## src/rtl/dsp_sequencer.sv

```systemverilog
// Frame sequencer for the DSP core: issues prog_len instructions from imem each
// frame, drains the core pipeline, pulses done, and tracks overruns and busy time.
module dsp_sequencer #(
   parameter int INSTR_WIDTH     = 26,
   parameter int PROG_ADDR_WIDTH = 10,
   parameter int PIPE_DEPTH      = 4
) (
   input  logic                         clk,
   input  logic                         reset_n,
   input  logic                         frame_start,
   input  logic                         enable,
   input  logic [PROG_ADDR_WIDTH-1:0]   prog_len,
   input  logic                         overrun_clr,
   output logic [PROG_ADDR_WIDTH-1:0]   imem_rd_addr,
   input  logic [INSTR_WIDTH-1:0]       imem_rd_data,
   output logic [INSTR_WIDTH-1:0]       instruction,
   output logic                         busy,
   output logic                         done,
   output logic                         overrun,
   output logic [PROG_ADDR_WIDTH+3:0]   frame_cycles
);

   localparam int CW = PROG_ADDR_WIDTH + 4;
   localparam int DW = $clog2(PIPE_DEPTH + 2);

   typedef enum logic [1:0] {S_IDLE, S_RUN, S_DRAIN, S_DONE} state_e;

   state_e                     state_q, state_d;
   logic [PROG_ADDR_WIDTH-1:0] addr_q, addr_d;
   logic [PROG_ADDR_WIDTH-1:0] len_q, len_d;
   logic [DW-1:0]              drain_q, drain_d;
   logic [CW-1:0]              cnt_q, cnt_d;
   logic [CW-1:0]              fcyc_q, fcyc_d;
   logic                       ovr_q, ovr_d;
   logic                       was_run_q;
   logic                       busy_c;

   assign busy_c = (state_q == S_RUN) || (state_q == S_DRAIN);

   always_comb begin
      state_d = state_q;
      addr_d  = addr_q;
      len_d   = len_q;
      drain_d = drain_q;
      cnt_d   = cnt_q;
      fcyc_d  = fcyc_q;
      ovr_d   = ovr_q;

      // Saturating busy-cycle count; cleared again on the next RUN entry.
      if (busy_c && (cnt_q != {CW{1'b1}}))
         cnt_d = cnt_q + CW'(1);

      case (state_q)
         S_IDLE: begin
            if (frame_start && enable) begin
               if (prog_len != '0) begin
                  state_d = S_RUN;
                  len_d   = prog_len;
                  addr_d  = '0;
                  cnt_d   = '0;
               end else begin
                  state_d = S_DONE;
                  fcyc_d  = '0;
               end
            end
         end
         S_RUN: begin
            if (addr_q == len_q - PROG_ADDR_WIDTH'(1)) begin
               state_d = S_DRAIN;
               addr_d  = '0;
               drain_d = '0;
            end else begin
               addr_d = addr_q + PROG_ADDR_WIDTH'(1);
            end
         end
         S_DRAIN: begin
            if (drain_q == DW'(PIPE_DEPTH)) begin
               state_d = S_DONE;
               fcyc_d  = cnt_d;
            end else begin
               drain_d = drain_q + DW'(1);
            end
         end
         default: state_d = S_IDLE;
      endcase

      // A late frame_start outranks a same-cycle clear.
      if (overrun_clr)
         ovr_d = 1'b0;
      if (frame_start && (busy_c || (state_q == S_DONE)))
         ovr_d = 1'b1;
   end

   always_ff @(posedge clk or negedge reset_n) begin
      if (!reset_n) begin
         state_q   <= S_IDLE;
         addr_q    <= '0;
         len_q     <= '0;
         drain_q   <= '0;
         cnt_q     <= '0;
         fcyc_q    <= '0;
         ovr_q     <= 1'b0;
         was_run_q <= 1'b0;
      end else begin
         state_q   <= state_d;
         addr_q    <= addr_d;
         len_q     <= len_d;
         drain_q   <= drain_d;
         cnt_q     <= cnt_d;
         fcyc_q    <= fcyc_d;
         ovr_q     <= ovr_d;
         was_run_q <= (state_q == S_RUN);
      end
   end

   // imem has one cycle of read latency, so the fetch from the previous RUN
   // cycle is what reaches the core; every other slot is a NOP.
   assign imem_rd_addr = (state_q == S_RUN) ? addr_q : '0;
   assign instruction  = was_run_q ? imem_rd_data : '0;
   assign busy         = busy_c;
   assign done         = (state_q == S_DONE);
   assign overrun      = ovr_q;
   assign frame_cycles = fcyc_q;

endmodule

```

## config.mk

```make
export PLATFORM = asap7
export DESIGN_NAME = dsp_sequencer
export DESIGN_NICKNAME = d
export VERILOG_FILES = /design/src/rtl/dsp_sequencer.sv
export SDC_FILE = /design/constraint.sdc
export NUM_CORES = 1
export LEC_CHECK = 0
export BUFFER_PORTS_ARGS = -buffer_cell BUFx2_ASAP7_75t_R
export CELL_PAD_IN_SITES_DETAIL_PLACEMENT = 1
export CELL_PAD_IN_SITES_GLOBAL_PLACEMENT = 1
export CORE_MARGIN = 1.2
export CORE_UTILIZATION = 43
export CORNER = BC
export DETAILED_ROUTE_END_ITERATION = 8
export PLACE_DENSITY_LB_ADDON = 0.1
export SETUP_SLACK_MARGIN = 50.0
export SKIP_CTS_REPAIR_TIMING = 1
export SKIP_LAST_GASP = 1
export SLEW_MARGIN = 20
export SYNTH_ARGS = -nofsm -noshare
export SYNTH_HDL_FRONTEND = slang
export SYNTH_SLANG_ARGS = --single-unit
export TNS_END_PERCENT = 30
```

## constraint.sdc

```tcl
# times in ps, capacitances in fF
create_clock -name clk -period 331 [get_ports clk]
set_input_delay 16.55 -clock clk [delete_from_list [all_inputs] [get_ports clk]]
set_output_delay 16.55 -clock clk [all_outputs]
set_load 5 [all_outputs]
```

# Word level (Yosys, flattened, before mapping)
# Cells that the tools add are included.
[totals] regBits=55 latch_bits=0 ram_bits=0 romBits=0 input_bits=41 output_inout_bits=53 word_cells=64 n_memories=0
[op_classes] add_sub_neg=4 n_mul=0 n_div=0 n_lt_le_gt_ge=0 eq_ne=12 shift=0 n_mux=24 bitwise=0 reduce_logical=16
[ops] cell="$mux W14" count=7
[ops] cell="$mux W10" count=4
[ops] cell="$pmux W14 S2" count=1
[ops] cell="$mux W26" count=1
[ops] cell="$pmux W10 S2" count=1
[ops] cell="$add A14 B1 Y14 const B" count=1
[ops] cell="$ne A14 B14 Y1 const B" count=1
[ops] cell="$reduce_and A3 Y1" count=4
[ops] cell="$add A10 B1 Y10 const B" count=1
[ops] cell="$eq A10 B10 Y1" count=1
[ops] cell="$reduce_bool A10 Y1" count=1
[ops] cell="$sub A10 B1 Y10 const B" count=1
[ops] cell="$mux W2" count=4
[ops] cell="$ne A2 B2 Y1 const B" count=4
[ops] cell="$reduce_bool A2 Y1" count=4
[ops] cell="$mux W3" count=2
[ops] cell="$pmux W2 S3" count=1
[ops] cell="$pmux W3 S2" count=1
[ops] cell="$eq A2 B2 Y1 const B" count=2
[ops] cell="$ne A2 B1 Y1 const B" count=2
[ops] cell="$reduce_and A4 Y1" count=1
[ops] cell="$add A3 B1 Y3 const B" count=1
[ops] cell="$eq A3 B3 Y1 const B" count=1
[ops] cell="$logic_and A1 B1 Y1" count=3
[ops] cell="other kinds (4)" count=6

# Logic depth before layout (Yosys ltp)
# Gate-level depths: netlist of the first run.
[depth] ltp_word=7 depth_mapped=9 depth_no_buf=7

# Least setup slack after synthesis of the first run
# No wires, ideal clock.
[synth_timing] path_type="reg2reg" from="register cnt_q[2]" to="register fcyc_q[12], in the netlist frame_cycles[12]" setup_ps=15.0 arrival_time_ps=244.9 path_slack_ps=71.2 stages_incl_launch_ff=8 cell_sequence="DFFASRHQNx1 OR5x1 OR4x1 AO21x1 OR3x2 OR4x1 XOR2x2 AO32x1"
[synth_between] elab_chain_len=5 elab_cells_between_ends=6 cone_classes="add/sub (1); eq/ne (1); mux (3); reduce/logical (1)"
[synth_lines] element="start, declared" line="32" rtl="logic [CW-1:0] cnt_q, cnt_d;"
[synth_lines] element="start signal, assigned" line="109" rtl="cnt_q <= cnt_d;"
[synth_lines] element="parallel branches: the longest is 2 deep, another holds $add A14 B1 Y14"
[synth_lines] element="$mux W14 (*)" line="50" rtl="if (busy_c && (cnt_q != {CW{1'b1}}))"
[synth_lines] element="$mux W14 (*)" line="77" rtl="if (drain_q == DW'(PIPE_DEPTH)) begin"
[synth_lines] element="$pmux W14 S2 (*)" line="53" rtl="case (state_q)"
[synth_lines] element="end signal, assigned" line="110" rtl="fcyc_q <= fcyc_d;"
[synth_lines] element="end, declared" line="33" rtl="logic [CW-1:0] fcyc_q, fcyc_d;"
# Mark *: on every way between the ends. The select of a mux whose other input is x is not followed.
# A chain may end at the register's enable or synchronous reset.

# Final worst setup path of the first run
# Ends and elaborated chain as after synthesis.

==> reports/metrics.cfg, run 1 <==
[worst_setup_path]
cp-end-kind = register
critical_path.max_fanout = 7
reg2reg_slack_ps = 57
path_class = reg2reg
cp.arrival_ps = 306
rr_worst_depth = 7
start_kind = register
crit_required_ps = 363

[floorplan]
ios = 94
num_rows = 38
core_um2 = 107
die_h_um = 12.9
die_x_um = 12.9
start_util_pct = 44.1
dieArea_um2 = 166

[outcome]
violations = hold timing
outcome = complete, but fails checks

[hold_path]
hp-class = in2async

[clock_tree]
clockBufferDepth = 2
cts_tree = done
clkLatencyLatePin_ps = 46
cts_buffers = 5
htree_num_levels = 2
clock_sinks = 55
clk_pin_slew_ps = 39
root_buffer = BUFx2

[route]
post-route-drc-count = 0
wire_per_inst_um = 1.90
viasPerCell = 6.32
dr.first_iter.drc_count = 83
vias = 3635
wl_mm = 1.09
drt_first_pass_iters = 3
ant_nets = 0

[yosys]
yosys.cell_types.count = 29
synth-seq-area-share_pct = 44.2
syn-cell-area_um2 = 47.1
yosys_warnings = 1
syn_area_per_cell_um2 = 0.143
yosys_register_bits = 55
synthCells = 329

[timing]
fin_crit_ps = 274
skew_ps = 5.57
setup_ws_ps = 57.4
rsz0062_at_grt = false
hold_viol = 7
max_slew.worst_pin.slew_ps = 191
fmax_ghz = 3.65
setup_tns_ps = 0
final-setup-viol-count = 0
slew_violations = 0
period_share_pct = 82.7
timing.hold.ws_ps = -4.81
max_slew_margin_pct = 40.2

[global_route]
grt_pass1_vias = 3276
grt_max_degree = 56
grt_pass1_wl_mm = 1.67
grt_overflow = 0
track_usage_pct = 7.71

[power]
p_int_mw = 0.621
irDropWorstVdd_uv = 5570
pwr-share-seq_pct = 29.5
p_clk_share_pct = 9.9
p_leak_nw = 30.5
powerDensity_mw_per_mm2 = 19300
switching_share_pct = 46.5
power.share.combinational_pct = 60.7
p_switching_mw = 0.540

[placed_design]
place_hpwl_um = 813
dp_slack_ps = 61.3
gp_congestion = 0.550
place_inst = 542
portBuffers = 93

[layout]
nNetsFinal = 539
fin_util_pct = 56.4
antenna_cells = 0
layout.cells.non_filler = 575
area_growth_pct = 27.9
drive_gt1_share_pct = 44.7
fill_cells = 807

[flow_run]
cap_violations = 0

[stage by stage]
stage | instance area [um2] | power, mW
global placement | 57.8 | 1.03
floorplan | 49.5 | 0.921
CTS | 58.5 | 1.15
finish | 60.3 | 1.16
detailed placement | 57.8 | 1.04
global route | 60.3 | 1.21
[routing by layer]
layer  GRT usage [%]  routed length [um]  vias to the layer above
M5              1.79                  22                        0
M4              2.62                 101                       26
M3              13.6                 484                      188
M7                 0                   0                        -
M2              20.0                 482                     2022
M1                 -                   -                     1399
M6                 0                   0                        0
[cell families after synthesis]
group	share of synthesized area, %
AOI/OAI and AO/OA	15.7
xor gates and xnor gates	8.17
buffers and inverters	4.98
DFF	44.2
other	0.0928
and+or+nand+nor	26.8
[cell usage in the layout (no fill, tap or decap), types with 2 or more instances in the layout]
cell type      n
BUFx2        122
DFFASRHQNx1   55
TIEHIx1       55
AND2x2        49
INVx1         32
NOR2x1        26
AO21x1        20
AO32x1        15
XOR2x2        14
OR3x1         14
AND3x1        13
XNOR2x2       10
OA21x2        10
NAND2x1        9
OR4x1          8
OAI21x1        6
OR2x2          5
AOI21x1        5
BUFx3          5
OA211x2        4
NAND3x1        3
AND4x1         3
OAI22x1        3
OR5x1          2
NOR3x1         2
AND5x1         2
AO22x1         2
INVx5          2
[flip-flops by register name (all words and copies together) (netlist names)]
| signal | count |
|---|---|
| addr_q | 10 |
| cnt_q | 14 |
| drain_q | 3 |
| frame_cycles | 14 |
| len_q | 10 |
| overrun | 1 |
| state_q | 2 |
| was_run_q | 1 |
[final timing paths]
| check | from | to |
|---|---|---|
| setup / recovery | cnt_q[2]$_DFF_PN0_ | frame_cycles[12]$_DFFE_PN0P_ |
| hold / removal | reset_n | frame_cycles[9]$_DFFE_PN0P_ |
| setup reg to reg | cnt_q[2]$_DFF_PN0_ | frame_cycles[12]$_DFFE_PN0P_ |
| hold reg to reg | addr_q[4]$_DFFE_PN0P_ | addr_q[4]$_DFFE_PN0P_ |
| max in group asynchronous | reset_n | len_q[9]$_DFFE_PN0P_ |
| min in group clk | prog_len[9] | len_q[9]$_DFFE_PN0P_ |
[power by group through the flow]
stage	Combinational [mW]	Sequential, mW	Clock (mW)
4_1_cts	0.693	0.343	0.116
2_1_floorplan	0.587	0.335	0
3_3_place_gp	0.685	0.346	0
3_5_place_dp	0.691	0.348	0
6_report	0.705	0.342	0.114
5_1_grt	0.737	0.347	0.122
[worst max-delay path: stages, from the launching register on]
cell         delay, ps
DFFASRHQNx1         57
OR5x1               41
OR4x1               33
AO21x1              21
OR3x2               34
OR4x1               30
XOR2x2              26
AO32x1              17
[cell type report]
| type | count | area (um2) | area share [%] |
|---|---|---|---|
| clock buffers | 6 | 0.437 | 0.725 |
| repair buffers | 121 | 8.89 | 14.7 |
| clock inverters | 2 | 0.204 | 0.338 |
| flip-flops and latches | 55 | 20.8 | 34.6 |
| multi-input cells | 228 | 23.9 | 39.6 |
| well taps | 76 | 2.22 | 3.68 |
| inverters | 32 | 1.40 | 2.32 |
| tie cells | 55 | 2.41 | 3.99 |
[Yosys cell counts]
| cell type | n | area, um2 |
|---|---|---|
| AND2x2 | 49 | 4.29 |
| AND3x1 | 13 | 1.14 |
| AND4x1 | 3 | 0.306 |
| AND5x1 | 2 | 0.233 |
| AO21x1 | 20 | 1.75 |
| AO22x1 | 2 | 0.262 |
| AO31x2 | 1 | 0.233 |
| AO32x1 | 15 | 1.75 |
| AOI21x1 | 5 | 0.583 |
| AOI221x1 | 1 | 0.204 |
| BUFx2 | 13 | 0.948 |
| DFFASRHQNx1 | 55 | 20.8 |
| INVx1 | 32 | 1.40 |
| NAND2x1 | 9 | 0.787 |
| NAND3x1 | 3 | 0.481 |
| NOR2x1 | 26 | 2.27 |
| NOR3x1 | 2 | 0.321 |
| OA211x2 | 4 | 0.467 |
| OA21x2 | 10 | 1.02 |
| OAI21x1 | 6 | 0.700 |
| OAI22x1 | 3 | 0.437 |
| OR2x2 | 5 | 0.437 |
| OR3x1 | 14 | 1.22 |
| OR3x2 | 1 | 0.102 |
| OR4x1 | 8 | 0.816 |
| OR5x1 | 2 | 0.233 |
| TIEHIx1 | 1 | 0.0437 |
| XNOR2x2 | 10 | 1.60 |
| XOR2x2 | 14 | 2.25 |
No activity file was read; power rests on OpenSTA's default activity.
==> inputs of run 2 (changes only) <==
clock period = 260 ps   (was 331 ps; I/O delays follow)
==> run 2 against run 1 <==
Effect of this change:
- the flow still finishes with violations (hold timing)
- critical path depth is the same
- hold slack lost 5.2 ps
- fmax grew 10%
- cell area grew 6.6%
- combinational power grew 46%
- sequential share of layout area shrank 2.1 points
- final cell count grew 7.1%
- via count grew 6.5%
- highest routed layer unchanged
==> reports/metrics.cfg, run 2 (synthesis results as in run 1) <==
[outcome]
outcome = complete, but fails checks
violations = hold timing

[worst_setup_path]
crit_start = cnt_q[3]$_DFF_PN0_
cp.arrival_ps = 281
path_class = reg2reg
start_kind = register
endpoint = frame_cycles[11]$_DFFE_PN0P_
crit_required_ps = 292
reg2reg_slack_ps = 11
cp-end-kind = register
critical_path.max_fanout = 3
rr_worst_depth = 7
rr_endpoint = frame_cycles[11]$_DFFE_PN0P_
r2r-start = cnt_q[3]$_DFF_PN0_

[timing]
max_slew.worst_pin.slew_ps = 211
timing.hold.ws_ps = -10.0
period_share_pct = 95.7
setup_tns_ps = 0
hold_viol = 7
final-setup-viol-count = 0
max_slew_margin_pct = 34.1
fin_crit_ps = 249
fmax_ghz = 4.02
rsz0062_at_grt = true
slew_violations = 0
skew_ps = 5.15

[route]
viasPerCell = 6.29
top_layer = M5
post-route-drc-count = 0
wire_per_inst_um = 1.95
m3_length_um = 584
drt_first_pass_iters = 4
ant_nets = 0
wl_mm = 1.20
dr.first_iter.drc_count = 76
m4_length_um = 114
wl_m2_um = 477
vias = 3872

[placed_design]
portBuffers = 93
gp_congestion = 0.524
placed_area_um2 = 59.4
place_hpwl_um = 876
place_inst = 556

[floorplan]
core_um2 = 107
die_x_um = 12.9
ios = 94
die_h_um = 12.9
dieArea_um2 = 166
num_rows = 38
start_util_pct = 44.1

[global_route]
grt_overflow = 0
grt_pass1_vias = 3489
track_usage_pct = 8.29
grt_max_degree = 56
grt_pass1_wl_mm = 1.78

[clock_tree]
root_buffer = BUFx2
clk_pin_slew_ps = 40
htree_num_levels = 2
cts_buffers = 5
cts_tree = done
clockBufferDepth = 2
clkLatencyLatePin_ps = 46
clock_sinks = 55

[layout]
final_common_cell = BUFx2
final_cell_mix = 132 x BUFx2, 55 x DFFASRHQNx1, 55 x TIEHIx1
antenna_cells = 0
area_growth_pct = 36.4
ff_latch_area_um2 = 20.8
multi_input_area_um2 = 24.5
fill_cells = 847
final_cell_area_um2 = 64.3
layout.cells.non_filler = 616
drive_gt1_share_pct = 50.0
nNetsFinal = 580

[flow_run]
cap_violations = 0

[hold_path]
hp-class = in2async

[power]
p_leak_nw = 34.6
powerDensity_mw_per_mm2 = 24800
irDropWorstVdd_uv = 6900

run 2: cell types whose count changed in the layout (fill, tap and decap cells not counted), sizes merged:
cell and change:
BUF +40, AO31 +1
run 2: layout make-up:
cell class                 instances  share of cell area (%)
timing repair buffer             161                    19.1
tap                               76                    3.45
tie                               55                    3.74
clock inverter                     2                   0.318
multi-input combinational        229                    38.1
clock buffer                       6                   0.680
sequential                        55                    32.4
inverter                          32                    2.18
run 2: metal layers:
layer,track usage [%],vias to the layer above
M7,0,-
M6,0,0
M5,1.64,0
M4,2.65,32
M3,16.8,209
M2,19.4,2147
M1,-,1484
run 2: worst min path at each step:
stage | start | end | slack [ps] | cells after the start
after global routing | reset_n | frame_cycles[9]$_DFFE_PN0P_ | -2 | 1
after floorplan | reset_n | addr_q[0]$_DFFE_PN0P_ | -4 | 0
final | reset_n | frame_cycles[9]$_DFFE_PN0P_ | -10 | 1
after detailed placement | prog_len[9] | len_q[9]$_DFFE_PN0P_ | 29 | 2
after CTS | prog_len[3] | len_q[3]$_DFFE_PN0P_ | -24 | 2
after global placement | prog_len[4] | len_q[4]$_DFFE_PN0P_ | 29 | 2
run 2: power by group:
part / internal [mW] / switching (mW)
Sequential: 0.341 / 0.0785
Clock: 0.0390 / 0.110
Combinational: 0.484 / 0.541
run 2: metrics by stage:
step / power [mW] / hold slack [ps] / util (%) / worst slack, ps
floorplan: 1.19 / -3.90 / - / 9.16
global placement: 1.36 / 28.9 / 55.5 / 19.2
detailed placement: 1.37 / 29.2 / 55.5 / 17.3
CTS: 1.52 / -24.2 / 56.1 / 8.59
global route: 1.65 / -2.39 / 60.1 / 5.82
finish: 1.59 / -10.0 / 60.1 / 11.2
run 2: critical path, stage by stage (launching register included):
cell	delay, ps
DFFASRHQNx1	49
OR5x1	40
OR4x1	29
AO21x1	21
OR3x2	27
OR3x1	24
XOR2x2	26
AO32x1	18
==> inputs of run 3 (changes only) <==
PLACE_DENSITY = 0.86   (was unset)
PLACE_DENSITY_LB_ADDON = unset   (was 0.1)
==> run 3 against run 2 <==
Effect of this change:
- the run still ends with hold timing unresolved
- sequential power barely moved
- combinational power barely moved
- register-to-register slack about the same
- total power up 2.4%
- wire length increased by 2.6%
- cell area up 0.86%
- fmax rose by 0.51%
- sequential cell count stayed put
- via count up 1.7%
- die area is the same
- worst setup slack improved by 1.3 ps
- critical path type unchanged
- critical endpoint is now frame_cycles[12]$_DFFE_PN0P_
- largest power group unchanged
==> reports/metrics.cfg, run 3 (synthesis results as in run 1) <==
[floorplan]
start_util_pct = 44.1
die_x_um = 12.9
num_rows = 38
die_h_um = 12.9
ios = 94
core_um2 = 107
dieArea_um2 = 166

[layout]
final_common_cell = BUFx2
final_cell_mix = 131 x BUFx2, 55 x DFFASRHQNx1, 55 x TIEHIx1
area_growth_pct = 37.6
layout.cells.non_filler = 618
antenna_cells = 0
drive_gt1_share_pct = 50.2
fin_util_pct = 60.6
nNetsFinal = 582

[clock_tree]
clock_sinks = 55
clkLatencyLatePin_ps = 46
cts_buffers = 5
clockBufferDepth = 2
clk_pin_slew_ps = 40
root_buffer = BUFx2
htree_num_levels = 2
cts_tree = done

[route]
drt_first_pass_iters = 2
wl_mm = 1.23
wire_per_inst_um = 2.00
dr.first_iter.drc_count = 61
post-route-drc-count = 0
ant_nets = 0
viasPerCell = 6.37
vias = 3939

[global_route]
grt_pass1_wl_mm = 1.73
grt_pass1_vias = 3432
grt_max_degree = 56
track_usage_pct = 8.04
grt_overflow = 0

[power]
irDropWorstVdd_uv = 8430
fin_total_pwr_mw = 1.63
p_leak_nw = 34.9
powerDensity_mw_per_mm2 = 25200

[worst_setup_path]
path_class = reg2reg
critical_path.max_fanout = 3
crit_required_ps = 292
cp-end-kind = register
cp.arrival_ps = 280
start_kind = register

[timing]
rsz0062_at_grt = true
slew_violations = 0
hold_viol = 7
max_slew.worst_pin.slew_ps = 193
timing.hold.ws_ps = -7.81
fmax_ghz = 4.04
final-setup-viol-count = 0
skew_ps = 5.71
fin_crit_ps = 248
setup_tns_ps = 0
max_slew_margin_pct = 39.7
period_share_pct = 95.2

[placed_design]
portBuffers = 93
place_inst = 557
place_hpwl_um = 866
gp_congestion = 0.550

[hold_path]
hp-class = in2async

[flow_run]
cap_violations = 0

[outcome]
violations = hold timing
outcome = complete, but fails checks

run 3: per-stage QoR:
stage          area, um2  setup WS (ps)
2_1_floorplan       49.9           9.16
3_3_place_gp        59.5           20.4
3_5_place_dp        59.5           17.6
4_1_cts             60.5           8.71
5_1_grt             64.8           7.58
6_report            64.8           12.4
run 3: final timing paths:
check                      cells after the start                      endpoint                   startpoint  slack [ps]
min                                            1   frame_cycles[9]$_DFFE_PN0P_                      reset_n          -8
max in group asynchronous                      1          len_q[5]$_DFFE_PN0P_                      reset_n         222
max reg2reg                                    7  frame_cycles[12]$_DFFE_PN0P_           cnt_q[1]$_DFF_PN0_          12
max                                            7  frame_cycles[12]$_DFFE_PN0P_           cnt_q[1]$_DFF_PN0_          12
min reg2reg                                    2   frame_cycles[9]$_DFFE_PN0P_  frame_cycles[9]$_DFFE_PN0P_          47
min in group clk                               4        state_q[1]$_DFFE_PN0P_                       enable           3
run 3: final cells by class:
cell class / instances / area [um2]
Clock buffer: 6 / 0.598
Clock inverter: 2 / 0.423
Multi-Input combinational cell: 229 / 24.5
Inverter: 32 / 1.41
Timing Repair Buffer: 163 / 12.4
Sequential cell: 55 / 20.8
Tap cell: 76 / 2.22
Fill cell: 840 / 42.1
Tie cell: 55 / 2.41
run 3: critical path, cell delays in order (launching register included):
cell and delay (ps):
DFFASRHQNx1 49, OR5x1 38, OR4x1 30, AO21x1 21, OR3x2 27, OR4x1 25, XOR2x2 25, AO32x1 18
run 3: power by group:
part / switching, mW / internal [mW]
sequential: 0.0807 / 0.341
combinational: 0.546 / 0.491
clock: 0.113 / 0.0612
run 3: routing by layer:
layer	vias to the layer above	wire (um)	track usage [%]
M7	-	0	0
M6	0	0	0
M1	1488	-	-
M3	233	612	15.8
M2	2187	480	19.4
M4	31	110	1.93
M5	0	30	2.11
